## src/rtl/program_loader.sv

```systemverilog
// Streams instruction words into imem, flushes, then releases the core to fetch from address 0.
// Optional running XOR checksum of loaded words, enabled by defining LOADER_CHECKSUM_EN.
module program_loader #(
  parameter int unsigned ADDR_WIDTH   = 6,
  parameter int unsigned DATA_WIDTH   = 32,
  parameter int unsigned FLUSH_CYCLES = 5
) (
  input  logic                  clk,
  input  logic                  rst,
  input  logic                  start,
  input  logic [ADDR_WIDTH:0]   load_len,
  input  logic                  in_valid,
  input  logic [DATA_WIDTH-1:0] in_data,
  output logic                  in_ready,
  output logic                  imem_we,
  output logic [ADDR_WIDTH-1:0] imem_addr,
  output logic [DATA_WIDTH-1:0] imem_wd,
  output logic                  core_run,
  output logic                  busy,
  output logic                  done,
  output logic                  len_err,
  output logic [DATA_WIDTH-1:0] checksum
);

  localparam logic [ADDR_WIDTH:0] DepthL    = (ADDR_WIDTH + 1)'(2 ** ADDR_WIDTH);
  localparam logic [7:0]          FlushLast = 8'(FLUSH_CYCLES - 1);

  typedef enum logic [1:0] {StIdle, StLoad, StFlush, StRun} state_e;

  state_e                state_q, state_d;
  logic [ADDR_WIDTH:0]   wr_cnt_q, wr_cnt_d;
  logic [ADDR_WIDTH:0]   len_q, len_d;
  logic [7:0]            flush_cnt_q, flush_cnt_d;
  logic                  we_q, we_d;
  logic [ADDR_WIDTH-1:0] addr_q, addr_d;
  logic [DATA_WIDTH-1:0] wd_q, wd_d;
  logic                  done_q, done_d;
  logic                  len_err_q, len_err_d;
  logic                  hs;
  logic                  sum_clr;

  assign in_ready = (state_q == StLoad);
  assign hs       = in_ready & in_valid;

  always_comb begin
    state_d     = state_q;
    wr_cnt_d    = wr_cnt_q;
    len_d       = len_q;
    flush_cnt_d = flush_cnt_q;
    we_d        = 1'b0;
    addr_d      = addr_q;
    wd_d        = wd_q;
    done_d      = 1'b0;
    len_err_d   = len_err_q;
    sum_clr     = 1'b0;
    unique case (state_q)
      StIdle, StRun: begin
        if (start) begin
          if (load_len > DepthL) begin
            // Rejected reload from RUN drops to IDLE with the core held.
            len_err_d = 1'b1;
            state_d   = StIdle;
          end else if (load_len == '0) begin
            sum_clr     = 1'b1;
            flush_cnt_d = '0;
            state_d     = StFlush;
          end else begin
            sum_clr   = 1'b1;
            len_err_d = 1'b0;
            wr_cnt_d  = '0;
            len_d     = load_len;
            state_d   = StLoad;
          end
        end
      end
      StLoad: begin
        if (hs) begin
          we_d     = 1'b1;
          addr_d   = wr_cnt_q[ADDR_WIDTH-1:0];
          wd_d     = in_data;
          wr_cnt_d = wr_cnt_q + 1'b1;
          if (wr_cnt_q == len_q - 1'b1) begin
            flush_cnt_d = '0;
            state_d     = StFlush;
          end
        end
      end
      StFlush: begin
        if (flush_cnt_q == FlushLast) begin
          done_d  = 1'b1;
          state_d = StRun;
        end else begin
          flush_cnt_d = flush_cnt_q + 1'b1;
        end
      end
      default: state_d = StIdle;
    endcase
  end

  always_ff @(posedge clk or posedge rst) begin
    if (rst) begin
      state_q     <= StIdle;
      wr_cnt_q    <= '0;
      len_q       <= '0;
      flush_cnt_q <= '0;
      we_q        <= 1'b0;
      addr_q      <= '0;
      wd_q        <= '0;
      done_q      <= 1'b0;
      len_err_q   <= 1'b0;
    end else begin
      state_q     <= state_d;
      wr_cnt_q    <= wr_cnt_d;
      len_q       <= len_d;
      flush_cnt_q <= flush_cnt_d;
      we_q        <= we_d;
      addr_q      <= addr_d;
      wd_q        <= wd_d;
      done_q      <= done_d;
      len_err_q   <= len_err_d;
    end
  end

`ifdef LOADER_CHECKSUM_EN
  logic [DATA_WIDTH-1:0] sum_q, sum_d;

  always_comb begin
    sum_d = sum_q;
    if (sum_clr) begin
      sum_d = '0;
    end else if (hs) begin
      sum_d = sum_q ^ in_data;
    end
  end

  always_ff @(posedge clk or posedge rst) begin
    if (rst) begin
      sum_q <= '0;
    end else begin
      sum_q <= sum_d;
    end
  end

  assign checksum = sum_q;
`else
  logic unused_sum_clr;
  assign unused_sum_clr = sum_clr;
  assign checksum       = '0;
`endif

  assign imem_we   = we_q;
  assign imem_addr = addr_q;
  assign imem_wd   = wd_q;
  assign core_run  = (state_q == StRun);
  assign busy      = (state_q == StLoad) | (state_q == StFlush);
  assign done      = done_q;
  assign len_err   = len_err_q;

endmodule

```

## config.mk

```make
export PLATFORM = ihp-sg13g2
export DESIGN_NAME = program_loader
export DESIGN_NICKNAME = d
export VERILOG_FILES = /design/src/rtl/program_loader.sv
export SDC_FILE = /design/constraint.sdc
export NUM_CORES = 1
export LEC_CHECK = 0
export ABC_AREA = 1
export BUFFER_PORTS_ARGS = -buffer_cell sg13g2_buf_2
export CORE_MARGIN = 20
export CORE_UTILIZATION = 46
export CTS_CLUSTER_DIAMETER = 150
export DETAILED_ROUTE_END_ITERATION = 6
export PLACE_DENSITY_LB_ADDON = 0.12
export REMOVE_ABC_BUFFERS = 1
export SLEW_MARGIN = 0
export SYNTH_ARGS = -nofsm -noshare
export SYNTH_HDL_FRONTEND = slang
export SYNTH_SLANG_ARGS = --single-unit
```

## constraint.sdc

```tcl
create_clock -name clk -period 1.28 [get_ports clk]
set_input_delay 0.064 -clock clk [delete_from_list [all_inputs] [get_ports clk]]
set_output_delay 0.064 -clock clk [all_outputs]
set_load 0.02 [all_outputs]
```

==> flow_summary.yaml, run 1 <==
setup_path:
  cp.arrival_ns: 1.42
  r2r_cells: 11
  worst_setup_path_start_kind: "input pin"
  worstSetupPathType: "input pin to flop"
  worst_r2r_startpoint: "len_q[1]$_DFFE_PP0P_"
  end_kind: "flop"
  ff2ff_setup_slack_ns: 0.09
  worstPathRequired_ns: 1.50
  timing.rr.end: "flush_cnt_q[4]$_DFFE_PP0P_"
  critPathMaxFanout: 8
floorplanning:
  die_area_um2: 22940
  start_util_pct: 48.70
  fp.coreArea_um2: 11740
  die_w_um: 151.5
  num_io_pins: 119
  die_y_um: 151.5
  num_rows: 28
  taps: 0
timing:
  worstMarginPinSlew_ns: 0.2265
  fmax_mhz: 831.1
  period_minus_slack_ns: 1.203
  slew_headroom_pct: 90.97
  finClkSkew_ns: 0.005228
  period_share_pct: 94.00
  drv_slew: 0
  setup_tns_ns: 0
  grt_setup_unrepaired: "yes"
  drv_fanout: 1
  fin_ws_ns: 0.07680
  hold_viol: 0
  finalSetupViolCount: 0
placed_design:
  io_buffers: 86
  place_hpwl_mm: 8.776
  gp_congestion: 0.5780
  detailedPlace.worstSlack_ns: 0.01321
  dp.cells: 443
status:
  violations: "fanout limit"
  status: "complete, but fails checks"
power:
  p_leak_nw: 305.2
  p_clk_share_pct: 18.9
  intPower_w: 0.006044
  totalPowerFinal_w: 0.008349
  irDropWorstVdd_uv: 8830
  netSwitchingFraction_pct: 27.61
  power.density_nw_per_um2: 1060
  p_seq_share_pct: 50.4
  p_sw_w: 0.002305
  combPwrFrac_pct: 30.7
flow_run:
  maxCapViolations: 0
cts:
  clockBufferDepth: 2
  clockRootBuffer: "buf_4"
  numCtsBuffers: 17
  cts_tree: "done"
  htreeDepth: 4
  clkLatencyLatePin_ns: 0.33
  clkTransAtPathRegs_ns: 0.03
  clock_sinks: 65
synth:
  ys_seq_elements: 65
  ys.warnings.count: 1
  synthesis.area_um2: 5715
  ys_seq_area_share_pct: 55.71
  syn_area_per_cell_um2: 16.96
  netlist_instances: 337
  ys_types: 28
finish:
  final_common_cell: "buf_2"
  antennaDiodeCount: 0
  fill_cells: 560
  final_util_pct: 67.15
  area_delta_synth_final_pct: 37.87
  final_cells: 526
  nNetsFinal: 556
  layout_common_cells: "92 x buf_2, 69 x nand2_1, 62 x dfrbpq_1"
  drive_gt1_share_pct: 25.48
hold_path:
  hold_start: "load_len[0]"
  min_delay_worst_endpoint: "len_q[0]$_DFFE_PP0P_"
  holdPathStages: 4
  hp-class: "input pin to flop"
routing:
  wl_per_cell_um: 23.63
  ant_nets: 0
  drcViolationCount: 0
  vias: 2632
  dr.pass1.iters: 4
  wirelength_mm: 12.43
  vias_per_cell: 5.004
  first_iter_violations: 101
grt:
  grtUsageTotal_pct: 7.377
  grt_max_degree: 17
  antenna_found_initial: 0
  grt_pass1_wl_mm: 18.76
  overflow: 0
  grt_pass1_vias: 2840
-- metal layers --
metal   up-vias  share of wire [%]  track usage, %  wire length (µm)
Metal1     1445                  -               -                 -
Metal2     1158                 49           16.72              6095
Metal3       29                 50           13.15              6214
Metal4        0               0.95               0               118
Metal5        -                  0               0                 0
-- Yosys cell counts, drive strengths merged --
cell type,n,share of area (%)
inv,33,3.4
nand4,3,0.57
nand2b,4,0.73
and2,1,0.16
or2,1,0.16
xor2,2,0.51
mux2,34,11
nand3,13,2.1
tielo,1,0.13
nor3,3,0.60
nor2,22,3.0
nand2,79,10
nor2b,1,0.16
nor4,1,0.19
a21oi,10,1.7
dfrbpq,65,56
xnor2,4,1.0
o21ai,21,3.3
buf,39,5.5
-- registers in the layout (all words and copies together), names as in the netlist --
| register | cells |
|---|---|
| wr_cnt_q | 7 |
| len_q | 7 |
| imem_addr | 6 |
| len_err | 1 |
| imem_we | 1 |
| state_q | 2 |
| done | 1 |
| flush_cnt_q | 8 |
| imem_wd | 32 |
-- cells by family after synthesis --
group | after synthesis | synth area share (%)
flops | 65 | 55.71
buf+inv | 72 | 8.857
mux | 34 | 10.79
compound gates | 31 | 5.016
other cells | 1 | 0.1270
xor+xnor | 6 | 1.524
simple gates | 128 | 17.97
-- worst max-delay path by stage --
stage,startpoint,end,cells after the start
after floorplan,state_q[0]$_DFFE_PP0P_,wr_cnt_q[4]$_DFFE_PP0P_,10
after global placement,state_q[0]$_DFFE_PP0P_,imem_addr[1]$_DFFE_PP0P_,7
after detailed placement,len_q[1]$_DFFE_PP0P_,flush_cnt_q[2]$_DFFE_PP0P_,10
after CTS,state_q[0]$_DFFE_PP0P_,imem_addr[1]$_DFFE_PP0P_,7
after global routing,wr_cnt_q[1]$_DFFE_PP0P_,flush_cnt_q[3]$_DFFE_PP0P_,11
final,load_len[0],flush_cnt_q[4]$_DFFE_PP0P_,11
-- power by group through the flow --
stage / Clock [W] / Sequential, W / Combinational, W
2_1_floorplan: 0 / 0.00448 / 0.00125
3_3_place_gp: 0 / 0.00419 / 0.00237
3_5_place_dp: 0 / 0.00421 / 0.00238
4_1_cts: 0.00161 / 0.00418 / 0.00248
5_1_grt: 0.00168 / 0.00427 / 0.00281
6_report: 0.00157 / 0.00421 / 0.00256
-- stage by stage --
| stage | hold WS (ns) | cell area, µm² |
|---|---|---|
| after floorplan | 0.1634 | 5626 |
| after global placement | 0.2373 | 6613 |
| after detailed placement | 0.2377 | 6613 |
| after CTS | 0.2480 | 7782 |
| after global routing | 0.2596 | 7880 |
| final | 0.2738 | 7880 |
-- layout make-up --
cell class                 instances  area [µm²]  area share (%)
sequential                        65        3190           40.48
multi-input combinational        199        2045           25.95
timing repair buffer             165        1745           22.15
clock buffer                      17       391.9           4.974
tie                               32       232.2           2.947
inverter                          33       194.1           2.464
clock inverter                    15       81.65           1.036
-- critical path, cell delays in order --
cell and delay (ns):
dlygate4sd3_1 0.36, buf_2 0.08, nor2_1 0.08, nand3_1 0.12, or2_1 0.13, and2_1 0.08
buf_1 0.09, nor3_2 0.14, nand2_2 0.17, nand2_1 0.06, nand2_1 0.04
-- repair_timing --
item / 4_1_cts / 5_1_grt
hold buffers: 42 / 0
endpoints found under the setup margin: 8 / 34
gates resized for setup: 0 / 14
setup buffers: 1 / 8
cloned: 0 / 0
pin swaps: 0 / 4
endpoints found under the hold margin: 42 / 0
Note: power is estimated with default switching activity, not from simulation.
==> inputs of run 2 (changes only) <==
- CELL_PAD_IN_SITES_DETAIL_PLACEMENT: not set -> 2
- CELL_PAD_IN_SITES_GLOBAL_PLACEMENT: not set -> 2
- CORE_UTILIZATION: 46 -> 29
- SETUP_SLACK_MARGIN: not set -> 0.05
==> flow_summary.yaml, run 2 (same netlist as run 1, synthesis figures left out) <==
setup_path:
  end_kind: "flop"
  timing.rr.end: "flush_cnt_q[1]$_DFFE_PP0P_"
  cp.arrival_ns: 1.39
  ff2ff_setup_slack_ns: 0.07
  critPathMaxFanout: 5
  r2r_cells: 12
  crit_slowest_cell: "dfrbpq_2"
  slowest_delay_ns: 0.20
  crit_chain: "nor2_2, nand4_1, buf_2, nand2_1, xnor2_1, nor2_2, nand2_2, nand2_2, nand2_2, buf_4, nand2_1, nand2_1"
  worstPathRequired_ns: 1.45
  worst_setup_path_start_kind: "flop"
  worst_r2r_startpoint: "len_q[1]$_DFFE_PP0P_"
  worstSetupPathType: "flop to flop"
finish:
  drive_gt1_share_pct: 29.55
  layout_common_cells: "96 x buf_2, 60 x nand2_1, 59 x dfrbpq_1"
  design_area_um2: 8424
  largest_reg_flops: 32
  final_common_cell: "buf_2"
  area_delta_synth_final_pct: 47.40
  antennaDiodeCount: 0
  nNetsFinal: 568
  final_cells: 538
grt:
  grt_pass1_vias: 3090
  antenna_found_initial: 0
  grt_max_degree: 17
  overflow: 0
  grtUsageTotal_pct: 6.399
  grt_pass1_wl_mm: 22.96
timing:
  period_minus_slack_ns: 1.213
  finalSetupViolCount: 0
  setup_tns_ns: 0
  holdWs_ns: 0.07379
  drv_slew: 0
  period_share_pct: 94.79
  slew_headroom_pct: 90.71
  fmax_mhz: 824.2
  worstMarginPinSlew_ns: 0.2330
  grt_setup_unrepaired: "yes"
  finClkSkew_ns: 0.01205
  drv_fanout: 1
  hold_viol: 0
  fin_ws_ns: 0.06674
cts:
  clockBufferDepth: 2
  numCtsBuffers: 17
  clkLatencyLatePin_ns: 0.30
  htreeDepth: 4
  clockRootBuffer: "buf_8"
  clkTransAtPathRegs_ns: 0.03
  cts_tree: "done"
  clock_sinks: 65
routing:
  vias: 2687
  first_iter_violations: 89
  drcViolationCount: 0
  vias_per_cell: 4.994
  wirelength_mm: 15.17
  dr.pass1.iters: 4
  ant_nets: 0
  wl_per_cell_um: 28.19
status:
  violations: "fanout limit"
  status: "complete, but fails checks"
placed_design:
  gp_congestion: 0.5795
  io_buffers: 86
  dp.cells: 446
  detailedPlace.worstSlack_ns: -0.03241
  dpl_cell_area_um2: 6666
  place_hpwl_mm: 10.76
power:
  power.density_nw_per_um2: 1154
  p_leak_nw: 717.2
  irDropWorstVdd_uv: 15780
floorplanning:
  num_io_pins: 119
  fp.coreArea_um2: 19070
  taps: 0
  start_util_pct: 29.97
  die_w_um: 180.4
  die_area_um2: 32540
  die_y_um: 180.4
  num_rows: 36
hold_path:
  hp-class: "input pin to asynchronous set/reset pin"
flow_run:
  maxCapViolations: 0
[run 2: area by class of cell]
class | instances | area (µm²)
repair buffers | 177 | 1878
inverters | 33 | 196.0
flip-flops and latches | 65 | 3195
multi-input cells | 199 | 2092
tie cells | 32 | 232.2
fillers | 1236 | 10650
clock inverters | 15 | 81.65
clock buffers | 17 | 749.3
[run 2: critical path: cells and delay by family (launching register included)]
| family | cells | cell delay [ns] |
|---|---|---|
| and+or+nand+nor | 9 | 0.58 |
| xor gates and xnor gates | 1 | 0.09 |
| buffers and inverters | 2 | 0.23 |
| DFF | 1 | 0.20 |
[run 2: repair_timing]
item                       CTS  global route
setup buffers                4            15
hold buffers                41             0
gates resized for setup      2            30
setup endpoints to repair   10            29
hold endpoints to repair    41             0
pin swaps                    1             8
[run 2: metal layers]
| metal | up-vias | GRT usage (%) | routed length [µm] |
|---|---|---|---|
| Metal1 | 1469 | - | - |
| Metal2 | 1211 | 14.91 | 7772 |
| Metal3 | 7 | 11.00 | 7312 |
| Metal4 | 0 | 0.1097 | 82 |
| Metal5 | - | 0 | 0 |
[run 2: power breakdown]
| group | switching (W) | internal (W) |
|---|---|---|
| logic | 0.00151 | 0.00128 |
| registers | 0.000331 | 0.00391 |
| clock network | 0.000785 | 0.00190 |
[run 2: stage by stage]
step	utilization, %	power, W
final	44.17	0.009718
after global placement	34.95	0.006663
after global routing	44.17	0.01024
after detailed placement	34.95	0.006710
after floorplan	-	0.005725
after CTS	43.00	0.009551
[run 2: worst max path at each step]
stage,startpoint,endpoint,slack (ns)
6_report,len_q[1]$_DFFE_PP0P_,flush_cnt_q[1]$_DFFE_PP0P_,0.07
5_1_grt,len_q[1]$_DFFE_PP0P_,state_q[0]$_DFFE_PP0P_,-0.02
4_1_cts,load_len[1],flush_cnt_q[0]$_DFFE_PP0P_,0.05
3_5_place_dp,len_q[1]$_DFFE_PP0P_,flush_cnt_q[2]$_DFFE_PP0P_,-0.03
3_3_place_gp,len_q[1]$_DFFE_PP0P_,flush_cnt_q[5]$_DFFE_PP0P_,0.04
2_1_floorplan,state_q[0]$_DFFE_PP0P_,wr_cnt_q[4]$_DFFE_PP0P_,-0.40
==> inputs of run 3 (changes only) <==
- RECOVER_POWER: not set -> 25
==> flow_summary.yaml, run 3 (same netlist as run 1, synthesis figures left out) <==
status:
  status: "complete, but fails checks"
  violations: "fanout limit"
routing:
  vias: 2692
  vias_per_cell: 5.004
  wl_metal4_um: 116
  first_iter_violations: 77
  wl_metal3_mm: 7.350
  ant_nets: 0
  wirelength_mm: 15.19
  wl_per_cell_um: 28.22
  drcViolationCount: 0
  wl_metal2_mm: 7.719
  dr.pass1.iters: 4
timing:
  period_share_pct: 94.26
  hold_viol: 0
  slew_headroom_pct: 90.70
  fmax_mhz: 828.8
  holdWs_ns: 0.06263
  fin_ws_ns: 0.07342
  grt_setup_unrepaired: "yes"
  finClkSkew_ns: 0.01205
  worstMarginPinSlew_ns: 0.2333
  drv_slew: 0
  finalSetupViolCount: 0
  period_minus_slack_ns: 1.207
  drv_fanout: 1
floorplanning:
  die_w_um: 180.4
  die_area_um2: 32540
  taps: 0
  num_rows: 36
  die_y_um: 180.4
  fp.coreArea_um2: 19070
  start_util_pct: 29.97
  num_io_pins: 119
setup_path:
  worstPathRequired_ns: 1.45
  worst_setup_path_start_kind: "flop"
  worstSetupPathType: "flop to flop"
  end_kind: "flop"
  critPathMaxFanout: 5
  cp.arrival_ns: 1.38
power:
  irDropWorstVdd_uv: 15780
  p_seq_share_pct: 43.6
  intPower_w: 0.007093
  p_leak_nw: 717.5
  power.density_nw_per_um2: 1155
  combPwrFrac_pct: 28.7
  p_clk_share_pct: 27.7
  netSwitchingFraction_pct: 26.99
  p_sw_w: 0.002623
grt:
  grt_max_degree: 17
  grt_pass1_wl_mm: 22.96
  antenna_found_initial: 0
  grt_pass1_vias: 3090
  grtUsageTotal_pct: 6.399
  overflow: 0
placed_design:
  detailedPlace.worstSlack_ns: -0.03241
  io_buffers: 86
  place_hpwl_mm: 10.76
  gp_congestion: 0.5795
  dp.cells: 446
finish:
  final_cells: 538
  layout_common_cells: "93 x buf_2, 60 x nand2_1, 59 x dfrbpq_1"
  final_common_cell: "buf_2"
  largest_reg_flops: 32
  nNetsFinal: 568
  antennaDiodeCount: 0
  drive_gt1_share_pct: 28.81
  area_delta_synth_final_pct: 47.17
cts:
  clockBufferDepth: 2
  clock_sinks: 65
  clockRootBuffer: "buf_8"
  htreeDepth: 4
  numCtsBuffers: 17
  clkLatencyLatePin_ns: 0.30
  cts_tree: "done"
  clkTransAtPathRegs_ns: 0.03
hold_path:
  hp-class: "input pin to asynchronous set/reset pin"
flow_run:
  maxCapViolations: 0
run 3: changes by cell type in the layout (fill, tap and decap cells not counted):
cell,change
buf_1,+4
buf_2,-3
buf_4,-1
run 3: worst max-delay path, stage by stage, from the launching register on:
cell and delay, ns:
dfrbpq_2 0.20, nor2_2 0.10, nand4_1 0.11, buf_2 0.12
nand2_1 0.05, xnor2_1 0.09, nor2_2 0.06, nand2_2 0.04
nand2_2 0.08, nand2_2 0.06, buf_4 0.11, nand2_1 0.05
nand2_1 0.03
run 3: final timing paths:
check / from / end / slack [ns] / cells past startpoint
max: len_q[1]$_DFFE_PP0P_ / flush_cnt_q[1]$_DFFE_PP0P_ / 0.07 / 12
min: rst / imem_wd[9]$_DFFE_PP0P_ / 0.06 / 2
max reg2reg: len_q[1]$_DFFE_PP0P_ / flush_cnt_q[1]$_DFFE_PP0P_ / 0.07 / 12
min reg2reg: len_err$_DFFE_PP0P_ / len_err$_DFFE_PP0P_ / 0.29 / 2
max in group asynchronous: rst / wr_cnt_q[6]$_DFFE_PP0P_ / 0.64 / 4
min in group clk: load_len[0] / state_q[0]$_DFFE_PP0P_ / 0.26 / 8
run 3: what timing repair did:
item,CTS,global route
endpoints found under the hold margin,41,0
hold buffers,41,0
endpoints found under the setup margin,10,29
pin swaps,1,8
setup buffers,4,15
gates resized for setup,2,30
run 3: power groups by stage:
stage | Sequential (W) | Clock [W] | Combinational [W]
finish | 0.00424 | 0.00269 | 0.00279
global route | 0.00431 | 0.00284 | 0.00308
CTS | 0.00421 | 0.00274 | 0.00261
detailed placement | 0.00422 | 0 | 0.00249
global placement | 0.00420 | 0 | 0.00246
floorplan | 0.00448 | 0 | 0.00125
run 3: final cells by class:
cell class	count	area (µm²)
fillers	1238	10660
flip-flops and latches	65	3195
multi-input cells	199	2092
repair buffers	177	1865
clock buffers	17	749.3
tie cells	32	232.2
inverters	33	196.0
clock inverters	15	81.65
run 3: stage by stage:
step / utilization (%) / total power, W / setup TNS, ns / area, µm²
6_report: 44.10 / 0.009716 / 0 / 8412
5_1_grt: 44.10 / 0.01024 / -0.06862 / 8412
4_1_cts: 43.00 / 0.009551 / 0 / 8201
3_5_place_dp: 34.95 / 0.006710 / -0.1779 / 6666
3_3_place_gp: 34.95 / 0.006663 / 0 / 6666
2_1_floorplan: - / 0.005725 / -20.33 / 5626
run 3: per-layer routing:
layer / track usage [%] / part of all wire, %
Metal3: 11.00 / 48
Metal4: 0.1097 / 0.76
Metal5: 0 / 0
Metal2: 14.91 / 51
